**config.mk**
```make
export PLATFORM = ihp-sg13g2
export DESIGN_NAME = alu_seq
export DESIGN_NICKNAME = d
export VERILOG_FILES = /design/src/rtl/alu_seq.sv
export SDC_FILE = /design/constraint.sdc
export NUM_CORES = 1
export LEC_CHECK = 0
export ABC_AREA = 1
export BUFFER_PORTS_ARGS = -buffer_cell sg13g2_buf_2
export CAP_MARGIN = 10
export CORE_ASPECT_RATIO = 0.75
export CORE_MARGIN = 24
export CORE_UTILIZATION = 26
export CTS_CLUSTER_SIZE = 8
export DETAILED_ROUTE_END_ITERATION = 7
export SLEW_MARGIN = 20
export SYNTH_ARGS = -nofsm -noshare
export SYNTH_HDL_FRONTEND = slang
export SYNTH_SLANG_ARGS = --single-unit
```
**constraint.sdc**
```tcl
create_clock -name clk -period 1 [get_ports clk]
set_input_delay 0.1 -clock clk [delete_from_list [all_inputs] [get_ports clk]]
set_output_delay 0.1 -clock clk [all_outputs]
set_load 0.01 [all_outputs]
```
**src/rtl/alu_seq.sv**
```systemverilog
// rtl/alu_seq.sv - nibble-serial command sequencer wrapped around the combinational 4-bit alu
module alu_seq #(
  parameter int NIB = 2
) (
  input  logic               clk,
  input  logic               reset,
  input  logic               in_valid,
  output logic               in_ready,
  input  logic [4*NIB-1:0]   in_a,
  input  logic [4*NIB-1:0]   in_b,
  input  logic               in_cin,
  input  logic               in_l,
  input  logic [1:0]         in_aluop,
  output logic [3:0]         alu_a,
  output logic [3:0]         alu_b,
  output logic               alu_cin,
  output logic               alu_l,
  output logic [1:0]         alu_op,
  input  logic [3:0]         alu_r,
  input  logic               alu_zero,
  input  logic               alu_cout,
  input  logic               alu_sign,
  output logic               out_valid,
  input  logic               out_ready,
  output logic [4*NIB-1:0]   out_r,
  output logic               out_zero,
  output logic               out_cout,
  output logic               out_sign
);

  localparam int W  = 4 * NIB;
  // index width is kept at least one bit so NIB=1 still has a legal vector
  localparam int KW = (NIB > 1) ? $clog2(NIB) : 1;
  localparam logic [KW-1:0] LAST_K = KW'(NIB - 1);

  typedef enum logic [1:0] {
    IDLE = 2'd0,
    RUN  = 2'd1,
    DONE = 2'd2
  } state_t;

  state_t state;
  state_t next_state;

  // latched command
  logic [W-1:0]  a_reg;
  logic [W-1:0]  b_reg;
  logic          cin_reg;
  logic          l_reg;
  logic [1:0]    op_reg;

  // progress and accumulated result
  logic [KW-1:0] k;
  logic [W-1:0]  r_reg;
  logic          zacc;
  logic          carry;
  logic          sign_reg;

  // selected operand nibbles for the current index
  logic [3:0]    a_nib;
  logic [3:0]    b_nib;

  logic          accept;
  logic          last_nib;
  logic          chain;

  assign accept   = (state == IDLE) && in_valid;
  assign last_nib = (k == LAST_K);
  // only the arithmetic add ripples carry across nibbles; everything else is nibble-parallel
  assign chain    = !l_reg && (op_reg == 2'b10);

  // state register
  always_ff @(posedge clk or posedge reset) begin
    if (reset) begin
      state <= IDLE;
    end else begin
      state <= next_state;
    end
  end

  // next-state decode
  always_comb begin
    next_state = state;
    case (state)
      IDLE:    if (in_valid)  next_state = RUN;
      RUN:     if (last_nib)  next_state = DONE;
      DONE:    if (out_ready) next_state = IDLE;
      default: next_state = IDLE;
    endcase
  end

  // pick the operand nibbles addressed by k
  always_comb begin
    a_nib = '0;
    b_nib = '0;
    for (int i = 0; i < NIB; i++) begin
      if (k == KW'(i)) begin
        a_nib = a_reg[4*i +: 4];
        b_nib = b_reg[4*i +: 4];
      end
    end
  end

  // outputs: handshakes and ALU drive depend only on registered state
  always_comb begin
    in_ready  = 1'b0;
    out_valid = 1'b0;
    alu_a     = '0;
    alu_b     = '0;
    alu_cin   = 1'b0;
    alu_l     = 1'b0;
    alu_op    = '0;
    case (state)
      IDLE: begin
        in_ready = 1'b1;
      end
      RUN: begin
        alu_a   = a_nib;
        alu_b   = b_nib;
        alu_l   = l_reg;
        alu_op  = op_reg;
        alu_cin = (chain && (k != '0)) ? carry : cin_reg;
      end
      DONE: begin
        out_valid = 1'b1;
      end
      default: begin
        in_ready = 1'b0;
      end
    endcase
  end

  // command latch, nibble index and result/flag accumulation
  always_ff @(posedge clk or posedge reset) begin
    if (reset) begin
      a_reg    <= '0;
      b_reg    <= '0;
      cin_reg  <= 1'b0;
      l_reg    <= 1'b0;
      op_reg   <= '0;
      k        <= '0;
      r_reg    <= '0;
      zacc     <= 1'b0;
      carry    <= 1'b0;
      sign_reg <= 1'b0;
    end else begin
      if (accept) begin
        a_reg   <= in_a;
        b_reg   <= in_b;
        cin_reg <= in_cin;
        l_reg   <= in_l;
        op_reg  <= in_aluop;
        k       <= '0;
        zacc    <= 1'b1;
      end
      if (state == RUN) begin
        for (int i = 0; i < NIB; i++) begin
          if (k == KW'(i)) begin
            r_reg[4*i +: 4] <= alu_r;
          end
        end
        zacc     <= zacc & alu_zero;
        carry    <= alu_cout;
        sign_reg <= alu_sign;
        // wrap explicitly so non-power-of-two NIB never leaves k out of range
        k        <= last_nib ? '0 : k + KW'(1);
      end
    end
  end

  assign out_r    = r_reg;
  assign out_zero = zacc;
  assign out_cout = carry;
  assign out_sign = sign_reg;

endmodule

```
# Word-level counts from Yosys, hierarchy flattened
# Index checks and enable logic that the tools add are counted.
[totals] ff_bits=34 out_inout_bits=25 word_cells=49 inputBits=31
[op_classes] bitwise=2 mux=19 add_sub_neg=1 reduce_logical=9 n_eq_ne=6
[op_table] op="$mux 4" count=4
[op_table] op="$mux 1" count=10
[op_table] op="$mux 2" count=4
[op_table] op="$ne 2x2->1 const B" count=3
[op_table] op="$pmux 2 s3" count=1
[op_table] op="$eq 2x2->1 const B" count=2
[op_table] op="$reduce_and 2->1" count=2
[op_table] op="$logic_and 1x1->1" count=3
[op_table] op="$reduce_and 3->1" count=1
[op_table] op="$eq 2x1->1 const B" count=1
[op_table] op="$logic_not 2->1" count=1
[op_table] op="$reduce_bool 2->1" count=1
[op_table] op="$add 1x1->1 const B" count=1
[op_table] op="$and 1x1->1" count=1
[op_table] op="$logic_not 1->1" count=1
[op_table] op="$not 1->1" count=1

# Longest topological paths before layout
# Gate-level depths: netlist of the first run.
[depth] ltp_word=5 ltp_mapped=6 depth_no_buf=5

# Worst setup path after synthesis of the first run
# Ideal clock, no wire load.
[synth_path] kind="register to output" from="register state[0]" to="output alu_a[0]" setup_slack_ns=0.192 arrival_ns=0.708 t_required_ns=0.900 n_path_buf=1 path_stages_with_launch=6 cell_sequence="dfrbpq_1 -> inv_4 -> nor2_2 -> nand2_2 -> buf_8 -> o21ai_1"
[synth_between] elab_chain_cells=2
[synth_rtl] element="start: declaration" line="42" text="state_t state;"
[synth_rtl] element="start signal: assignment" line="77" text="state <= next_state;"
[synth_rtl] element="$eq 2x1->1" line="113" text="case (state)"
[synth_rtl] element="$mux 4" line="113"
[synth_rtl] element="end: declaration" line="14" text="output logic [3:0] alu_a,"
# Every way passes these cells.

# Final worst setup path of the first run
[layout_path] from="register state[1]" to="output alu_a[0]"
# The elaborated chain is that of the path after synthesis.

==> summary.log, run 1 <==
[global_route] total track usage 3.89%
[routing] First DRT Iteration DRCs 63
[clocking] latest clock arrival within the worst-skew pair 0.22 ns
[floorplanning] tap cell count 0
[clocking] cts bufs inserted 9
[global_route] wire length of the first global-routing pass 9570 um
[critical_path] Max Fanout on Critical Path 4
[global_route] via count of the first global-routing pass 1,407
[critical_path] CP Data Required Time 0.90 ns
[placed_design] final HPWL from detailed placement 4990 um
[timing] number of max-fanout violations in the final report 0
[routing] # DRC 0
[routing] routed len/inst 24.1 um
[logic_synthesis] portion of the post-synthesis area used by sequential elements 60.8%
[timing] Fin Setup TNS -0.245 ns
[critical_path] crit path kind reg -> out
[logic_synthesis] top-area cell type share of the netlist area 60.8%
[logic_synthesis] area leader, netlist sg13g2_dfrbpq_1
[floorplanning] number of rows in the core area 22
[logic_synthesis] cells taking the most area after synthesis sg13g2_dfrbpq_1 61%, sg13g2_o21ai_1 9.6%, sg13g2_nand2_1 9.3%
[run_status] failing checks negative setup slack
[power] highest ir drop seen on vdd 22.8 mV
[logic_synthesis] cell area after synthesis 2740 sq um
[cells_and_area] growth of design area from synthesis to finish 36.8%
[logic_synthesis] number of nets in the synthesized netlist 200
[cells_and_area] Reg area 1670 sq um
[floorplanning] DIE HEIGHT 137 um
[routing] number of nets with antenna violations after routing 0
[logic_synthesis] mux contribution to synthesized area 0.662%
[critical_path] startpoint of the most critical register-to-register path state[0]
[cells_and_area] count of fill cells added during filler insertion 651
[clocking] H-tree levels 3
[routing] final routed wirelength across all metal layers 6450 um
[routing] first drt pass iteration count 4
[timing] post-route worst hold slack 0.0474 ns
[logic_synthesis] number of storage elements in the synthesis netlist 34
[logic_synthesis] most frequent cell after synthesis sg13g2_nand2_1
[cells_and_area] diodes inserted 0
[logic_synthesis] primary flip-flop cell chosen by synthesis mapping sg13g2_dfrbpq_1
[power] leakage power figure 398 nW
[timing] number of setup violations in the final report 8
[clocking] clk sinks 34
[floorplanning] Initial Utilization 27.9%
[cells_and_area] proportion of layout cells with a drive suffix above 1 35.1%
[timing] Period minus WS final 1.05 ns
[floorplanning] die extent in x 167 um
[clocking] buffer levels on the longest clock path 2
[clocking] clock slew at the register clock pins of the worst setup and hold paths 0.04 ns
[cells_and_area] multi-input combinational cell area 873 sq um
[critical_path] launching instance or port of the critical path state[1]
[timing] final max-slew violation count 0
[floorplanning] I/O pin count 56
[floorplanning] Die Area 22,800 sq um
[global_route] aggregate global routing overflow 0
[run_status] result of the run complete, but fails checks
[timing] final worst slack -0.0515 ns
[global_route] number of antenna violations at the first check in global routing 0
[timing] Tightest Pin Transition 0.211 ns
[logic_synthesis] top cells by instance count after synthesis 35 x sg13g2_nand2_1, 34 x sg13g2_dfrbpq_1, 29 x sg13g2_o21ai_1
[placed_design] routability cong. 0.537
[logic_synthesis] main combinational cell family by area after synthesis simple AND/OR/NAND/NOR gates
[placed_design] Post-Place Setup Slack 0.120 ns
[critical_path] Startpoint Class flop
[global_route] pin count of the biggest net entering global routing 9
[logic_synthesis] warning count from the yosys run 1
[timing] remaining max-slew budget at the tightest pin 91.6%
[job] MaxCap Viol Count 0
[logic_synthesis] simple logic cell fraction of the synthesized area 17.5%
[power] areal power density over the cells 1480 nW/um^2
[critical_path] endpoint kind of the worst setup timing path output port
[logic_synthesis] mean cell area of the mapped netlist 16.2 sq um
[min_path] worst min path class in -> reg
[logic_synthesis] Post-Synthesis Cells 169
[routing] vias post-DR 1,344
[timing] setup repair after global routing missed its margin true
[timing] fin crit share 105%
[timing] FMAX 951 MHz
[logic_synthesis] count of distinct cell types in the synthesized netlist 15
[min_path] hold path startpoint in_b[1]
[floorplanning] core area 9820 sq um
[clocking] CTS tree built
[routing] via/cell ratio 5.01
[cells_and_area] number of nets in the final layout 295
[logic_synthesis] fraction of the mapped netlist area in compound gates 12.6%
[placed_design] count of input and output buffers 55
[timing] Final Hold Vio Count 0
[clocking] clock root cell sg13g2_buf_4
[logic_synthesis] xor/xnor cell area share of the yosys netlist 0%
[critical_path] arrival time of data at the critical path endpoint 0.95 ns
[timing] clk_skew 0.00347 ns
[final cells by class]
cell class | instances | area share, %
clock inverters | 6 | 0.872
clock buffers | 9 | 3.49
repair buffers | 90 | 23.3
multi-input cells | 100 | 23.3
flip-flops and latches | 34 | 44.6
inverters | 29 | 4.41
[cells in the final DEF (no fill, tap or decap)]
master / count
sg13g2_inv_1: 33
sg13g2_nand2_1: 29
sg13g2_nand3_1: 2
sg13g2_buf_2: 59
sg13g2_inv_2: 1
sg13g2_nor2_2: 3
sg13g2_nand2_2: 9
sg13g2_nor2b_1: 2
sg13g2_buf_1: 24
sg13g2_inv_4: 1
sg13g2_buf_8: 7
sg13g2_nor2b_2: 1
sg13g2_dfrbpq_1: 31
sg13g2_mux2_1: 1
sg13g2_a21oi_1: 9
sg13g2_o21ai_1: 29
sg13g2_buf_4: 9
sg13g2_dfrbpq_2: 3
sg13g2_nor2_1: 12
sg13g2_nand2b_1: 2
sg13g2_nand2b_2: 1
[report_power, final]
group	internal [W]	switching (W)
Sequential	0.00274	0.000221
Combinational	0.000913	0.000995
Clock	0.000348	0.000341
Total	0.00400	0.00156
[routing by layer]
layer	GRT usage, %	wire length [um]	vias up
Metal1	-	-	748
Metal2	8.71	3210	583
Metal3	7.02	3170	11
Metal4	0	69	2
Metal5	0	5	-
[timing repair]
action | CTS | global route
pin swaps | 3 | 4
setup buffers | 13 | 8
gates cloned | 0 | 0
setup endpoints to repair | 9 | 18
resized for setup | 11 | 8
hold buffers | 0 | 0
[through the flow]
stage	instance area (sq um)	std cells	util, %	total power (W)
after floorplan	2740	169	-	0.00384
after global placement	3370	235	34.4	0.00459
after detailed placement	3370	235	34.4	0.00461
after CTS	3670	262	37.4	0.00551
after global routing	3750	268	38.2	0.00594
final	3750	268	38.2	0.00556
[logic make-up after synthesis]
group / count (synthesis)
and+or+nand+nor: 61
AOI/OAI and AO/OA: 38
buffers and inverters: 35
DFF: 34
muxes: 1
[worst paths after layout]
kind	to	slack (ns)	depth (start not counted)
max in group asynchronous	out_cout	0.53	4
setup / recovery	alu_a[0]	-0.05	7
setup reg to reg	b_reg[4]	0.06	7
hold / removal	b_reg[1]	0.05	3
hold reg to reg	out_r[1]	0.29	2
min in group asynchronous	b_reg[5]	0.25	2
[worst max-delay path, stage by stage, from the launching register on]
cell	delay [ns]
sg13g2_dfrbpq_2	0.20
sg13g2_inv_2	0.04
sg13g2_nand2_2	0.06
sg13g2_nor2_2	0.11
sg13g2_buf_1	0.10
sg13g2_nand2_1	0.05
sg13g2_o21ai_1	0.06
sg13g2_buf_2	0.12
Note: power is estimated with default switching activity, not from simulation.
==> run 2: changes to the inputs <==
ABC_AREA = not set   (was 1)
==> run 2 against run 1 <==
Compared with the run above:
- the flow now finishes without violations
- die area is 0.45% lower
- worst hold slack better by 0.017 ns
- clock-buffer cell count stayed put
- clock power is 3.3% lower
- critical path type unchanged
- critical endpoint is now alu_cin
- routed wire length is 7.0% lower
==> summary.log, run 2 <==
[run_status] result of the run completed
[global_route] number of antenna violations at the first check in global routing 0
[power] highest ir drop seen on vdd 10.1 mV
[floorplanning] Initial Utilization 27.7%
[placed_design] routability cong. 0.497
[timing] FMAX 1050 MHz
[floorplanning] I/O pin count 56
[timing] number of max-fanout violations in the final report 0
[critical_path] reg-to-reg setup timing slack 0.07 ns
[floorplanning] Die Area 22,700 sq um
[global_route] aggregate global routing overflow 0
[floorplanning] core area 9820 sq um
[cells_and_area] multi-input combinational cell area 1030 sq um
[logic_synthesis] top-area cell type share of the netlist area 61.2%
[timing] number of setup violations in the final report 0
[power] leakage power figure 408 nW
[floorplanning] DIE HEIGHT 137 um
[critical_path] endpoint kind of the worst setup timing path output port
[logic_synthesis] Post-Synthesis Cells 117
[logic_synthesis] cell area after synthesis 2720 sq um
[logic_synthesis] number of storage elements in the synthesis netlist 34
[timing] Tightest Pin Transition 0.201 ns
[timing] Final Hold Vio Count 0
[placed_design] Post-Place Setup Slack 0.0698 ns
[routing] Metal4 wirelength from detailed routing 38 um
[placed_design] final HPWL from detailed placement 4710 um
[power] overall power after layout 0.00589 W
[cells_and_area] proportion of layout cells with a drive suffix above 1 47.8%
[power] areal power density over the cells 1610 nW/um^2
[clocking] clock root cell sg13g2_buf_4
[critical_path] Max Fanout on Critical Path 4
[clocking] cts bufs inserted 9
[logic_synthesis] portion of the post-synthesis area used by sequential elements 61.2%
[cells_and_area] most common cell after layout, fill and taps aside sg13g2_buf_2
[global_route] pin count of the biggest net entering global routing 9
[floorplanning] tap cell count 0
[clocking] hold bufs inserted after CTS 0
[logic_synthesis] count of distinct cell types in the synthesized netlist 18
[floorplanning] number of rows in the core area 22
[logic_synthesis] cells taking the most area after synthesis sg13g2_dfrbpq_1 61%, sg13g2_mux2_1 19%, sg13g2_nand2b_1 4.0%
[cells_and_area] Finished Cell Area 3650 sq um
[clocking] clock slew at the register clock pins of the worst setup and hold paths 0.04 ns
[logic_synthesis] mean cell area of the mapped netlist 23.3 sq um
[cells_and_area] number of nets in the final layout 234
[global_route] total track usage 3.62%
[timing] final max-slew violation count 0
[cells_and_area] Reg area 1670 sq um
[routing] via/cell ratio 5.29
[clocking] H-tree levels 3
[routing] routed len/inst 29.0 um
[routing] # DRC 0
[logic_synthesis] primary flip-flop cell chosen by synthesis mapping sg13g2_dfrbpq_1
[critical_path] arrival time of data at the critical path endpoint 0.86 ns
[cells_and_area] non-filler instance count after layout 207
[routing] Metal2 WL 3380 um
[floorplanning] die extent in x 166 um
[critical_path] crit path kind reg -> out
[logic_synthesis] top cells by instance count after synthesis 34 x sg13g2_dfrbpq_1, 28 x sg13g2_mux2_1, 12 x sg13g2_nand2b_1
[logic_synthesis] area leader, netlist sg13g2_dfrbpq_1
[timing] remaining max-slew budget at the tightest pin 92.0%
[timing] Period minus WS final 0.956 ns
[global_route] wire length of the first global-routing pass 8540 um
[timing] clk_skew 0.00256 ns
[clocking] clk sinks 34
[placed_design] Cells after DPL 179
[routing] First DRT Iteration DRCs 52
[timing] final worst slack 0.0436 ns
[timing] fin crit share 95.6%
[clocking] buffer levels on the longest clock path 2
[clocking] CTS tree built
[placed_design] count of input and output buffers 55
[routing] vias post-DR 1,095
[timing] setup repair after global routing missed its margin true
[routing] final routed wirelength across all metal layers 6000 um
[routing] number of nets with antenna violations after routing 0
[global_route] via count of the first global-routing pass 1,222
[job] MaxCap Viol Count 0
[logic_synthesis] most frequent cell after synthesis sg13g2_dfrbpq_1
[cells_and_area] growth of design area from synthesis to finish 34.3%
[cells_and_area] count of fill cells added during filler insertion 624
[cells_and_area] diodes inserted 0
[logic_synthesis] warning count from the yosys run 1
[routing] first drt pass iteration count 4
[critical_path] CP Data Required Time 0.90 ns
[placed_design] Placed Instance Area 3260 sq um
[critical_path] Startpoint Class flop
[logic_synthesis] number of nets in the synthesized netlist 148
[clocking] latest clock arrival within the worst-skew pair 0.22 ns
[routing] Metal3 layer wire length in the routed design 2580 um
[cells_and_area] commonest non-fill, non-tap cells in the layout 64 x sg13g2_buf_2, 31 x sg13g2_dfrbpq_1, 28 x sg13g2_mux2_1
[min_path] worst min path class in -> reg
run 2: path summary, 6_finish.rpt:
| path | startpoint | endpoint | cells past startpoint |
|---|---|---|---|
| max | state[1] | alu_cin | 5 |
| max in group asynchronous | reset | a_reg[3] | 4 |
| min | in_b[1] | b_reg[1] | 2 |
| max reg2reg | state[1] | b_reg[7] | 5 |
| min in group asynchronous | reset | out_r[5] | 2 |
| min reg2reg | out_zero | out_zero | 2 |
run 2: critical path: stages, from the launching register on:
cell and delay [ns]:
sg13g2_dfrbpq_2 0.18, sg13g2_buf_2 0.09, sg13g2_nand3b_1 0.10, sg13g2_a21oi_1 0.08
sg13g2_nand2b_1 0.08, sg13g2_buf_2 0.09
run 2: per-stage QoR:
stage,hold WS [ns],util (%),TNS [ns]
3_3_place_gp,0.291,33.2,0
2_1_floorplan,0.228,-,0
6_report,0.0644,37.2,0
3_5_place_dp,0.293,33.2,0
5_1_grt,0.0449,37.2,-0.138
4_1_cts,0.0547,36.1,0
run 2: power by group:
part | internal (W) | switching [W]
Sequential | 0.00279 | 0.000250
Clock | 0.000347 | 0.000319
Combinational | 0.00131 | 0.000876
run 2: area by class of cell:
cell class              count  share of cell area (%)
flip-flops and latches     34                    45.7
multi-input cells          77                    28.2
repair buffers             80                    21.5
clock buffers               9                    3.57
clock inverters             6                   0.894
inverters                   1                   0.149
run 2: logic make-up (layout without fill, tap and decap cells):
logic type | Yosys count | in the layout | synth area share, %
simple gates | 36 | 36 | 11.9
buf+inv | 6 | 96 | 2.93
flops | 34 | 34 | 61.2
compound gates | 11 | 11 | 3.80
mux | 30 | 30 | 20.1
run 2: metal layers:
| metal | global-route usage, % | share of wire [%] |
|---|---|---|
| Metal2 | 9.32 | 56 |
| Metal3 | 5.68 | 43 |
| Metal4 | 0 | 0.63 |
| Metal5 | 0 | 0 |
run 2: what timing repair did:
action,in CTS,in global routing
endpoints found under the setup margin,12,17
endpoints found under the hold margin,0,0
pin swaps,1,1
setup buffers,8,5
gates resized for setup,12,13
==> run 3: changes to the inputs <==
==> constraint.sdc (replaced) <==
create_clock -name clk -period 1 [get_ports clk]
set_input_delay 0 -clock clk [delete_from_list [all_inputs] [get_ports clk]]
set_output_delay 0 -clock clk [all_outputs]
set_load 0.01 [all_outputs]
==> run 3 against run 2 <==
Compared with the run above:
- cell count up 10%
- global-route usage about the same
- worst hold slack better by 0.032 ns
- non-clock buffer count up 21
- register-to-register slack better by 0.03 ns
- utilization up 2.9 points
- critical path type unchanged
==> summary.log, run 3 (synthesis gave the netlist of run 2 again) <==
[run_status] result of the run completed
[routing] via/cell ratio 4.97
[placed_design] count of input and output buffers 55
[clocking] clock slew at the register clock pins of the worst setup and hold paths 0.04 ns
[timing] number of setup violations in the final report 0
[routing] vias post-DR 1,133
[floorplanning] I/O pin count 56
[global_route] aggregate global routing overflow 0
[floorplanning] core area 9820 sq um
[cells_and_area] most common cell after layout, fill and taps aside sg13g2_buf_2
[routing] number of nets with antenna violations after routing 0
[global_route] via count of the first global-routing pass 1,274
[clocking] H-tree levels 3
[routing] First DRT Iteration DRCs 36
[global_route] number of antenna violations at the first check in global routing 0
[floorplanning] Die Area 22,700 sq um
[cells_and_area] count of fill cells added during filler insertion 608
[clocking] buffer levels on the longest clock path 2
[power] areal power density over the cells 1440 nW/um^2
[timing] Fin Setup TNS 0 ns
[critical_path] startpoint of the most critical register-to-register path state[0]
[routing] routed len/inst 26.6 um
[cells_and_area] commonest non-fill, non-tap cells in the layout 62 x sg13g2_buf_2, 31 x sg13g2_dfrbpq_1, 28 x sg13g2_mux2_1, 28 x sg13g2_dlygate4sd3_1, 11 x sg13g2_nand2b_1
[critical_path] reg-to-reg setup timing slack 0.10 ns
[clocking] latest clock arrival within the worst-skew pair 0.22 ns
[critical_path] CP Data Required Time 1.00 ns
[cells_and_area] diodes inserted 0
[routing] Metal3 layer wire length in the routed design 2550 um
[timing] Tightest Pin Transition 0.195 ns
[critical_path] crit path kind reg -> out
[routing] final routed wirelength across all metal layers 6060 um
[timing] setup repair after global routing missed its margin false
[clocking] CTS tree built
[floorplanning] DIE HEIGHT 137 um
[timing] clk_skew 0.00240 ns
[cells_and_area] number of nets in the final layout 255
[timing] number of max-fanout violations in the final report 0
[power] overall power after layout 0.00567 W
[timing] FMAX 1090 MHz
[routing] # DRC 0
[placed_design] Placed Instance Area 3250 sq um
[timing] final max-slew violation count 0
[critical_path] endpoint kind of the worst setup timing path output port
[global_route] total track usage 3.65%
[job] MaxCap Viol Count 0
[cells_and_area] growth of design area from synthesis to finish 44.9%
[floorplanning] Initial Utilization 27.7%
[power] highest ir drop seen on vdd 15.6 mV
[routing] Metal2 WL 3480 um
[timing] Final Hold Vio Count 0
[timing] Period minus WS final 0.914 ns
[clocking] cts bufs inserted 9
[min_path] worst min path class in -> async
[floorplanning] die extent in x 166 um
[routing] Metal4 wirelength from detailed routing 29 um
[cells_and_area] Finished Cell Area 3940 sq um
[placed_design] Cells after DPL 180
[power] leakage power figure 396 nW
[critical_path] r2r worst-path depth 4
[floorplanning] number of rows in the core area 22
[critical_path] capture instance of the worst register-to-register path a_reg[3]
[timing] remaining max-slew budget at the tightest pin 92.2%
[cells_and_area] non-filler instance count after layout 228
[critical_path] Max Fanout on Critical Path 6
[critical_path] arrival time of data at the critical path endpoint 0.91 ns
[placed_design] final HPWL from detailed placement 4770 um
[timing] fin crit share 91.4%
[floorplanning] tap cell count 0
[critical_path] Startpoint Class flop
[clocking] clock root cell sg13g2_buf_4
[global_route] wire length of the first global-routing pass 8830 um
[global_route] pin count of the biggest net entering global routing 9
[placed_design] routability cong. 0.500
[cells_and_area] proportion of layout cells with a drive suffix above 1 36.8%
[routing] first drt pass iteration count 4
[clocking] clk sinks 34
==> run 3: cell types whose count changed in the layout (fill, tap and decap cells not counted), moves of 2 or more <==
cell | previous run | this run
sg13g2_buf_8 | 5 | 1
sg13g2_a21oi_2 | 7 | 1
sg13g2_a21oi_1 | 2 | 8
sg13g2_dlygate4sd3_1 | 0 | 28
sg13g2_buf_2 | 64 | 62
==> run 3: critical path: stages, from the launching register on <==
cell	delay, ns
sg13g2_dfrbpq_2	0.21
sg13g2_nand2b_2	0.12
sg13g2_buf_8	0.09
sg13g2_buf_2	0.10
sg13g2_a21oi_1	0.08
sg13g2_buf_2	0.11
==> run 3: worst max path at each step <==
stage / from / endpoint / slack, ns
final: state[1] / alu_a[1] / 0.09
after detailed placement: state[0] / a_reg[3] / 0.08
after floorplan: reset / a_reg[0] / 0.20
after global placement: state[0] / l_reg / 0.11
after global routing: state[1] / alu_b[3] / 0.01
after CTS: k / alu_b[0] / 0.00007
==> run 3: routing by layer <==
metal,global-route usage [%],share of wire [%]
Metal4,0,0.48
Metal3,5.67,42
Metal5,0,0
Metal2,9.48,57
==> run 3: through the flow <==
| step | utilization (%) | setup slack (ns) | hold WS (ns) |
|---|---|---|---|
| after global placement | 33.1 | 0.109 | 0.192 |
| after global routing | 40.2 | 0.0111 | 0.0838 |
| after floorplan | - | 0.203 | 0.128 |
| final | 40.2 | 0.0856 | 0.0968 |
| after CTS | 39.5 | 0.0000694 | 0.0907 |
| after detailed placement | 33.1 | 0.0847 | 0.193 |
==> run 3: timing repair <==
| item | in CTS | in global routing |
|---|---|---|
| hold buffers | 28 | 0 |
| setup endpoints to repair | 6 | 8 |
| setup buffers | 0 | 6 |
| resized for setup | 5 | 4 |
| endpoints found under the hold margin | 32 | 0 |
| gates cloned | 0 | 0 |
==> run 3: area by class of cell <==
class                      count  area [sq um]  share of cell area, %
sequential                    34          1670                   42.4
timing repair buffer         101          1120                   28.3
multi-input combinational     77           987                   25.0
clock buffer                   9           131                   3.31
clock inverter                 6          32.7                  0.828
inverter                       1          5.44                  0.138
==> run 3: power by group <==
group / internal, W / total [W] / switching [W]
clock network: 0.000347 / 0.000667 / 0.000320
logic: 0.00117 / 0.00195 / 0.000780
registers: 0.00279 / 0.00306 / 0.000270
total: 0.00430 / 0.00567 / 0.00137
